## src/rtl/mac_pkg.sv

```systemverilog
// Shared MAC-row types: result word, index-tagged result, row constants.
// Used by the collector and by the downstream write-back/accumulate stage.
package mac_pkg;

  localparam int MAC_OUTPUT_WIDTH = 32;
  localparam int MAC_NUM_UNITS    = 4;
  localparam int MAC_FIFO_DEPTH   = 8;

  function automatic int idx_width(input int n);
    return (n > 1) ? $clog2(n) : 1;
  endfunction

  localparam int MAC_IDX_WIDTH = idx_width(MAC_NUM_UNITS);

  typedef logic [MAC_OUTPUT_WIDTH-1:0] mac_result_t;

  typedef struct packed {
    logic [MAC_IDX_WIDTH-1:0] idx;
    mac_result_t              data;
  } mac_tagged_t;

endpackage

```

## src/rtl/mac_result_collector_if.sv

```systemverilog
// Result stream from the collector to the consumer (valid/ready).
// master: out_valid/out_data/out_idx out, out_ready in; slave: mirrored.
interface mac_result_collector_if #(
  parameter int DATA_W = 32,
  parameter int IDX_W  = 2
);

  logic              out_valid;
  logic              out_ready;
  logic [DATA_W-1:0] out_data;
  logic [IDX_W-1:0]  out_idx;

  modport master (
    output out_valid,
    output out_data,
    output out_idx,
    input  out_ready
  );

  modport slave (
    input  out_valid,
    input  out_data,
    input  out_idx,
    output out_ready
  );

endinterface

```

## src/rtl/result_fifo.sv

```systemverilog
// First-word-fall-through FIFO; async reset plus sync flush.
// Ports: push/push_data, pop/pop_data, full, empty, count.
module result_fifo #(
  parameter int WIDTH = 34,
  parameter int DEPTH = 8,
  localparam int AW = $clog2(DEPTH),
  localparam int CW = AW + 1
) (
  input  logic             clk,
  input  logic             rst,
  input  logic             flush,
  input  logic             push,
  input  logic [WIDTH-1:0] push_data,
  input  logic             pop,
  output logic [WIDTH-1:0] pop_data,
  output logic             full,
  output logic             empty,
  output logic [CW-1:0]    count
);

  logic [WIDTH-1:0] mem [DEPTH];
  logic [AW-1:0]    wr_ptr;
  logic [AW-1:0]    rd_ptr;
  logic             do_push;
  logic             do_pop;

  assign full    = (count == CW'(DEPTH));
  assign empty   = (count == '0);
  assign do_pop  = pop && !empty;
  // A full FIFO still takes a push when the head leaves the same cycle.
  assign do_push = push && (!full || do_pop);
  // Storage is not cleared, so mask the head while empty.
  assign pop_data = empty ? '0 : mem[rd_ptr];

  always_ff @(posedge clk or posedge rst) begin
    if (rst) begin
      wr_ptr <= '0;
      rd_ptr <= '0;
      count  <= '0;
    end else if (flush) begin
      wr_ptr <= '0;
      rd_ptr <= '0;
      count  <= '0;
    end else begin
      if (do_push) wr_ptr <= wr_ptr + AW'(1);
      if (do_pop)  rd_ptr <= rd_ptr + AW'(1);
      unique case (1'b1)
        do_push && !do_pop: count <= count + CW'(1);
        do_pop && !do_push: count <= count - CW'(1);
        default: ;
      endcase
    end
  end

  always_ff @(posedge clk) begin
    if (do_push) mem[wr_ptr] <= push_data;
  end

endmodule

```

## src/rtl/mac_result_collector.sv

```systemverilog
// Captures each MAC unit's result the cycle after its data_ready pulse,
// tags it with the unit index and queues it. Ports: clk, rst, flush,
// unit_ready, unit_result, out_if (result stream), fifo_count, overflow.
module mac_result_collector
  import mac_pkg::*;
#(
  parameter int NUM_UNITS    = MAC_NUM_UNITS,
  parameter int OUTPUT_WIDTH = MAC_OUTPUT_WIDTH,
  parameter int FIFO_DEPTH   = MAC_FIFO_DEPTH,
  parameter int IDX_WIDTH    = idx_width(NUM_UNITS)
) (
  input  logic                                  clk,
  input  logic                                  rst,
  input  logic                                  flush,
  input  logic [NUM_UNITS-1:0]                  unit_ready,
  input  logic [NUM_UNITS-1:0][OUTPUT_WIDTH-1:0] unit_result,
  mac_result_collector_if.master                out_if,
  output logic [$clog2(FIFO_DEPTH):0]           fifo_count,
  output logic                                  overflow
);

  localparam int TW = IDX_WIDTH + OUTPUT_WIDTH;

  logic [NUM_UNITS-1:0]                   arm;
  logic [NUM_UNITS-1:0]                   pend;
  logic [NUM_UNITS-1:0]                   pend_nxt;
  logic [NUM_UNITS-1:0][OUTPUT_WIDTH-1:0] hold;

  logic                 sel_vld;
  logic [IDX_WIDTH-1:0] sel_idx;
  logic                 push_en;
  logic                 pop;
  logic                 ovf_hit;
  logic                 fifo_full;
  logic                 fifo_empty;
  logic [TW-1:0]        fifo_dout;

  assign out_if.out_valid = !fifo_empty;
  assign pop = !fifo_empty && out_if.out_ready;
  assign push_en = sel_vld && (!fifo_full || pop);
  assign {out_if.out_idx, out_if.out_data} = fifo_dout;

  // Lowest pending index wins.
  always_comb begin
    sel_vld = 1'b0;
    sel_idx = '0;
    for (int i = NUM_UNITS - 1; i >= 0; i--) begin
      if (pend[i]) begin
        sel_vld = 1'b1;
        sel_idx = IDX_WIDTH'(i);
      end
    end
  end

  // A capture landing on the unit being pushed re-arms pend and is not
  // a loss; landing on any other still-pending unit is.
  always_comb begin
    pend_nxt = pend;
    ovf_hit  = 1'b0;
    if (push_en) pend_nxt[sel_idx] = 1'b0;
    for (int i = 0; i < NUM_UNITS; i++) begin
      if (arm[i]) begin
        pend_nxt[i] = 1'b1;
        if (pend[i] && !(push_en && sel_idx == IDX_WIDTH'(i)))
          ovf_hit = 1'b1;
      end
    end
  end

  always_ff @(posedge clk or posedge rst) begin
    if (rst) begin
      arm      <= '0;
      pend     <= '0;
      hold     <= '0;
      overflow <= 1'b0;
    end else if (flush) begin
      arm      <= '0;
      pend     <= '0;
      hold     <= '0;
      overflow <= 1'b0;
    end else begin
      // result_r is valid one cycle after data_ready.
      arm  <= unit_ready;
      pend <= pend_nxt;
      if (ovf_hit) overflow <= 1'b1;
      for (int i = 0; i < NUM_UNITS; i++) begin
        if (arm[i]) hold[i] <= unit_result[i];
      end
    end
  end

  result_fifo #(
    .WIDTH (TW),
    .DEPTH (FIFO_DEPTH)
  ) u_fifo (
    .clk       (clk),
    .rst       (rst),
    .flush     (flush),
    .push      (push_en),
    .push_data ({sel_idx, hold[sel_idx]}),
    .pop       (pop),
    .pop_data  (fifo_dout),
    .full      (fifo_full),
    .empty     (fifo_empty),
    .count     (fifo_count)
  );

endmodule

```

## src/flat_wrapper.sv

```systemverilog
// flat-port wrapper written by rule: the top's interface ports become plain ports
module mac_result_collector_flat import mac_pkg::*;
#(
  parameter int NUM_UNITS    = MAC_NUM_UNITS,
  parameter int OUTPUT_WIDTH = MAC_OUTPUT_WIDTH,
  parameter int FIFO_DEPTH   = MAC_FIFO_DEPTH,
  parameter int IDX_WIDTH    = idx_width(NUM_UNITS)
)
  (clk, rst, flush, unit_ready, unit_result, fifo_count, overflow, out_if_out_valid, out_if_out_data, out_if_out_idx, out_if_out_ready);
  mac_result_collector_if #(.DATA_W((32)), .IDX_W((2))) out_if_i ();
  input  logic clk;
  input  logic rst;
  input  logic flush;
  input  logic [NUM_UNITS-1:0] unit_ready;
  input  logic [NUM_UNITS-1:0][OUTPUT_WIDTH-1:0] unit_result;
  output logic [$clog2(FIFO_DEPTH):0] fifo_count;
  output logic overflow;
  output wire logic [$bits(out_if_i.out_valid)-1:0] out_if_out_valid;
  output wire logic [$bits(out_if_i.out_data)-1:0] out_if_out_data;
  output wire logic [$bits(out_if_i.out_idx)-1:0] out_if_out_idx;
  input wire logic [$bits(out_if_i.out_ready)-1:0] out_if_out_ready;
  assign out_if_out_valid = out_if_i.out_valid;
  assign out_if_out_data = out_if_i.out_data;
  assign out_if_out_idx = out_if_i.out_idx;
  assign out_if_i.out_ready = out_if_out_ready;
  mac_result_collector #(.NUM_UNITS(NUM_UNITS), .OUTPUT_WIDTH(OUTPUT_WIDTH), .FIFO_DEPTH(FIFO_DEPTH), .IDX_WIDTH(IDX_WIDTH)) u_core (.clk(clk), .rst(rst), .flush(flush), .unit_ready(unit_ready), .unit_result(unit_result), .out_if(out_if_i), .fifo_count(fifo_count), .overflow(overflow));
endmodule
```

## config.mk

```make
export PLATFORM = ihp-sg13g2
export DESIGN_NAME = mac_result_collector_flat
export DESIGN_NICKNAME = d
export VERILOG_FILES = /design/src/rtl/mac_pkg.sv /design/src/rtl/mac_result_collector_if.sv /design/src/rtl/result_fifo.sv /design/src/rtl/mac_result_collector.sv /design/src/flat_wrapper.sv
export SDC_FILE = /design/constraint.sdc
export NUM_CORES = 1
export LEC_CHECK = 0
export BUFFER_PORTS_ARGS = -buffer_cell sg13g2_buf_1
export CORE_UTILIZATION = 30
export CTS_BUF_LIST = sg13g2_buf_2 sg13g2_buf_4 sg13g2_buf_8
export DETAILED_ROUTE_END_ITERATION = 6
export HOLD_SLACK_MARGIN = 0.12
export PLACE_DENSITY = 0.51
export SLEW_MARGIN = 20
export SYNTH_ARGS = -nofsm -noshare
export SYNTH_HDL_FRONTEND = slang
export SYNTH_HIERARCHICAL = 1
export SYNTH_SLANG_ARGS = --single-unit
```

## constraint.sdc

```tcl
create_clock -name clk -period 6.7 [get_ports clk]
set_input_delay 1.34 -clock clk [delete_from_list [all_inputs] [get_ports clk]]
set_output_delay 1.34 -clock clk [all_outputs]
set_load 0.01 [all_outputs]
```

# Yosys cells after proc, flatten, opt, wreduce, memory -nomap -nowiden
# Memory sizes are Yosys's and may differ from the RTL's.
# Index checks and enable logic that the tools add are counted.
# totals
mem_bits_ro	0
output_inout_bits	40
memories	1
in_bits	136
ram_bits	272
word_cells	108
latch_bits	0
reg_bits	147
# op_classes
n_bitwise	2
reduce_logical	39
eq_ne	4
multipliers	0
shift	0
mux	43
div	0
add_sub_neg	4
n_lt_le_gt_ge	2
# mem_list
name	depth	width	read_ports	rd_clocked_by_memory_dff	write_ports	line	text
u_core.u_fifo.mem	8	34	1	0	1	result_fifo.sv:21	logic [WIDTH-1:0] mem [DEPTH];
# op_table
operator	n
32-bit 2-to-1 mux	5
128-bit 2-to-1 mux	1
32-bit binary-select mux with 2-bit select	1
34-bit 2-to-1 mux	1
1-bit 2-to-1 mux	21
4-bit 2-to-1 mux	4
1-bit logical AND	15
3-bit nonzero test	5
2-bit nonzero test	7
3-bit 2-to-1 mux	4
1-bit logical NOT	8
2-bit 2-to-1 mux	4
4-bit case mux with 2 select lines	1
3-bit by 1-bit adder with 3-bit output, second input constant	2
4-bit by 1-bit adder with 4-bit output, second input constant	1
4-bit bitwise AND	1
2-bit equality test, second input constant	2
4-bit equality test, second input constant	1
4-bit logical NOT	1
4-bit inverter	1
4-bit by 1-bit subtractor with 4-bit output, second input constant	1
2-bit by 3-bit < comparator with 1-bit output, second input constant	1
1-bit demux with 2-bit select	1
2-bit by 1-bit equality test with 1-bit output, second input constant	1
other kinds (3)	4

# Longest topological paths before layout
# depth
ltp_word	18
mapped_depth	14
depth_no_buf	9

# Hierarchy
# The synthesis kept the hierarchy.
# modules_own_cells
mod	seq_area_each_um2	cells_per_inst	area_per_inst_um2	instances
result_fifo	13814.8	863	24159.2	1
mac_result_collector	6711.5	747	11979.3	1

# Worst setup path before layout
# Ideal clock, no wire load.
# synth_path
path_type	in2reg
start	input port out_if_out_ready
end	memory u_core.u_fifo.mem[2][10]
setup_time_ns	0.118
path_slack_ns	4.161
required_time_ns	6.582
arrival_time_ns	2.421
stages	10
n_path_buf	3
path_cell_list	nor2b_2 nor2_1 a21oi_1 buf_8 inv_1 nor2_1 nand4_1 buf_8 buf_8 mux2_1
# synth_between
elab_chain_cells	6
word_cells_on_any_way	8
classes_between	mux (2); reduce/logical (6)
# synth_lines
item	line	text
from (decl)	flat_wrapper.sv:21	input wire logic [$bits(out_if_i.out_ready)-1:0] out_if_out_ready;
1-bit logical AND	mac_result_collector.sv:39	assign pop = !fifo_empty && out_if.out_ready;
1-bit logical OR	mac_result_collector.sv:40	assign push_en = sel_vld && (!fifo_full || pop);
1-bit logical AND	mac_result_collector.sv:40	
named net u_core.push_en	mac_result_collector.sv:31	logic push_en;
1-bit logical AND	result_fifo.sv:31	assign do_push = push && (!full || do_pop);
1-bit 2-to-1 mux	result_fifo.sv:56	if (do_push) mem[wr_ptr] <= push_data;
1-bit 2-to-1 mux (not written as such)	result_fifo.sv:56	
to (decl)	result_fifo.sv:21	
# The timed path passes the listed nets, and every way through them passes these cells.

# Worst setup path in the final report
# layout_path
start	register u_core.u_fifo.rd_ptr[2]
end	output port out_if_out_data[0]
# layout_between
elab_chain_cells	2
# layout_lines
item	line	text
from (decl)	result_fifo.sv:23	logic [AW-1:0] rd_ptr;
from (signal assigned)	result_fifo.sv:46	if (do_pop) rd_ptr <= rd_ptr + AW'(1);
memory read 8 x 34 bit	--	
34-bit 2-to-1 mux	result_fifo.sv:33	assign pop_data = empty ? '0 : mem[rd_ptr];
to (decl)	flat_wrapper.sv:19	output wire logic [$bits(out_if_i.out_data)-1:0] out_if_out_data;
# Every way passes these cells.

==> results.sh <==
export IMPL_grt_max_degree=9
export IMPL_path_delay_family="buffers and inverters"
export IMPL_place_gp_congestion=0.5325
export IMPL_syn_inst=1610
export IMPL_postCtsHoldBufs=0
export IMPL_ios=176
export IMPL_crit_slowest_cell="buf_1"
export IMPL_drc=0
export IMPL_startpoint="u_core/u_fifo/rd_ptr[2]$_DFFE_PP0P_"
export IMPL_cp_start_kind="register"
export IMPL_drt_metal2_wl_um=36200
export IMPL_layout_commonest_cell="dfrbpq_1"
export IMPL_r2r_end="u_core/u_fifo/mem[2][28]$_DFFE_PP_"
export IMPL_cts_tree="built"
export IMPL_final_antenna_net_count=0
export IMPL_period_share=0.5927
export IMPL_postCtsSetupBuffers=0
export IMPL_wl_per_cell_um=34.05
export IMPL_max_cap_violations=0
export IMPL_dp_hpwl_um=57270
export IMPL_dieHeight_um=382.1
export IMPL_grt_pass1_vias=14410
export IMPL_coreArea_um2=119200
export IMPL_port_buffers=175
export IMPL_critPathMostFrequentCell="buf_1"
export IMPL_nWellTaps=0
export IMPL_rsz0062_at_grt="no"
export IMPL_hold_path_class="register to register"
export IMPL_fanout_violations=0
export IMPL_drive_gt1_frac=0.04305
export IMPL_seq_area_frac_synth=0.5680
export IMPL_cp_data_required_time_ps=5360
export IMPL_finalSetupViolCount=0
export IMPL_antenna_found_initial=0
export IMPL_yosysTopAreaCell="dfrbpq_1"
export IMPL_start_util=0.3032
export IMPL_rr_worst_depth=11
export IMPL_cts_root_buf="buf_8"
export IMPL_row_count=91
export IMPL_leakagePower_nw=5119
export IMPL_clock_latency_ps=330
export IMPL_cp_end_kind="output pin"
export IMPL_wl_um=72770
export IMPL_yosys_area_top_type_share=0.5680
export IMPL_slowest_delay_ps=410
export IMPL_min_path_cells=2
export IMPL_min_delay_worst_endpoint="u_core/hold[126]$_DFFE_PP0P_"
export IMPL_final_hold_viol_count=0
export IMPL_grt_pass1_wl_um=109500
export IMPL_synthFlopType="dfrbpq_1"
export IMPL_maxSlewViolCount=0
export IMPL_htree_num_levels=3
export IMPL_finalPower_w=0.005566
export IMPL_cts_clk_slew_worst_paths_ps=30
export IMPL_p_per_area_nw_per_um2=139.0
export IMPL_cp_cell_sequence="buf_1 > buf_1 > buf_1 > buf_1 > mux4_1 > a22oi_1 > inv_1 > buf_1"
export IMPL_clockBufferDepth=3
export IMPL_num_vias=12740
export IMPL_min_period_ps=3971
export IMPL_cts_buffers=62
export IMPL_diodes=0
export IMPL_path_class="register to output pin"
export IMPL_grt_usage=0.06460
export IMPL_cp_num_buf_inv=6
export IMPL_wl_metal4_um=701
export IMPL_layout_cells_most_common_list="dfrbpq_1 (419), buf_1 (345), tiehi (272), mux2_1 (264), nand2_1 (221)"
export IMPL_drt_initial_drc_count=619
export IMPL_area_growth_pct=10.79
export IMPL_irDropWorstVdd_mv=1.327
export IMPL_yosysWarnings=5
export IMPL_critPathMaxFanout=8
export IMPL_maxSlewHeadroom=0.7011
export IMPL_clock_fmax_mhz=251.8
export IMPL_cp_arrival_ps=2630
export IMPL_ys_types=38
export IMPL_wl_metal3_um=35870
export IMPL_setup_tns_ps=0
export IMPL_ys_ff_latch=419
export IMPL_postSynthAreaPerCell_um2=22.45
export IMPL_worstHoldStart="u_core/hold[126]$_DFFE_PP0P_"
export IMPL_holdWs_ps=295.9
export IMPL_gr_total_overflow=0
export IMPL_timing_rr_start="u_core/u_fifo/count[0]$_DFFE_PP0P_"
export IMPL_cts_sinks=419
export IMPL_die_area_um2=146000
export IMPL_cts_resized=0
export IMPL_status="finished clean"
export IMPL_worst_pin_slew_ps=749.4
export IMPL_syn_area_um2=36140
export IMPL_die_width_um=382.1
export IMPL_nNetsFinal=2268
export IMPL_vias_per_cell=5.961
export IMPL_dr_pass1_iters=4
export IMPL_finClkSkew_ps=8.317
export IMPL_r2r_slack_ps=3990
export IMPL_yosys_top_cells_area="dfrbpq_1 (57%), mux2_1 (13%), mux4_1 (7.2%), nand2_1 (4.4%), a21oi_1 (3.5%)"
-- cell usage after synthesis (2+ instances only) --
library cell and n:
xor2_1 3, a21oi_1 141, nand3_1 38, nor2_2 2
o21ai_1 7, buf_1 85, buf_4 9, nand2b_1 101
nand2_1 221, dfrbpq_1 419, a22oi_1 67, buf_16 8
nand4_1 4, or2_1 2, nor2b_1 8, and3_1 2
and2_1 5, mux2_1 264, mux4_1 68, a21o_1 3
xnor2_1 3, nand2_2 10, nor3_1 3, buf_2 21
buf_8 35, nor2_1 17, mux2_2 8, inv_1 45
a221oi_1 2
-- cell type report --
type | count | area, um2
sequential | 419 | 20530
timing repair buffer | 345 | 2504
tie | 272 | 1974
clock inverter | 4 | 23.59
multi-input combinational | 987 | 13240
inverter | 45 | 244.9
fill | 7588 | 79170
clock buffer | 65 | 1533
-- worst register-to-register path, delay by kind of cell (launching register included) --
kind | cells | stage delay [ps]
AOI/OAI and AO/OA | 1 | 150
and+or+nand+nor | 5 | 1200
buffers and inverters | 4 | 790
muxes | 1 | 180
DFF | 1 | 280
-- worst max-delay path by stage --
stage / slack, ps / cells after the start / end
after floorplan: 2810 / 1 / u_core/arm[0]$_DFF_PP0_
after detailed placement: 3050 / 8 / out_if_out_data[0]
final: 2730 / 8 / out_if_out_data[0]
after global placement: 3140 / 8 / out_if_out_data[3]
after global routing: 2480 / 8 / out_if_out_data[0]
after CTS: 2650 / 8 / out_if_out_data[0]
-- routing by layer --
metal   up-vias  track usage  share of wire
Metal1     6794            -              -
Metal2     5858       0.1471           0.50
Metal3       86       0.1139           0.49
Metal4        0            0         0.0096
Metal5        -            0              0
-- kinds of logic (layout without fill, tap and decap cells) --
group           after synthesis  after routing  share of synthesized area
other cells                   1            272                  0.0002008
xor+xnor                      6              6                   0.002410
mux                         340            340                     0.2087
simple gates                420            420                    0.09559
buf+inv                     203            459                    0.06562
compound gates              221            221                    0.05953
flops                       419            419                     0.5680
-- flip-flops by register name, indices dropped and copies added (netlist names) --
name / flops
u_core/u_fifo/rd_ptr: 3
u_core/u_fifo/wr_ptr: 3
u_core/overflow: 1
u_core/arm: 4
u_core/pend: 4
u_core/u_fifo/count: 4
u_core/hold: 128
u_core/u_fifo/mem: 272
-- stage by stage --
step | cells | area, um2 | setup WS, ps | util
final | 2137 | 40040 | 2729 | 0.3359
after global routing | 2137 | 40040 | 2478 | 0.3359
after CTS | 2137 | 40040 | 2653 | 0.3359
after detailed placement | 2068 | 38490 | 3054 | 0.3228
after global placement | 2068 | 38490 | 3137 | 0.3228
after floorplan | 1881 | 38110 | 2813 | -
-- power breakdown --
| group | total [W] | internal, W | switching [W] |
|---|---|---|---|
| Clock | 0.00134 | 0.000716 | 0.000623 |
| Combinational | 0.000454 | 0.000239 | 0.000214 |
| Sequential | 0.00377 | 0.00369 | 0.0000807 |
| Total | 0.00557 | 0.00464 | 0.000918 |
Note: power is estimated with default switching activity, not from simulation.
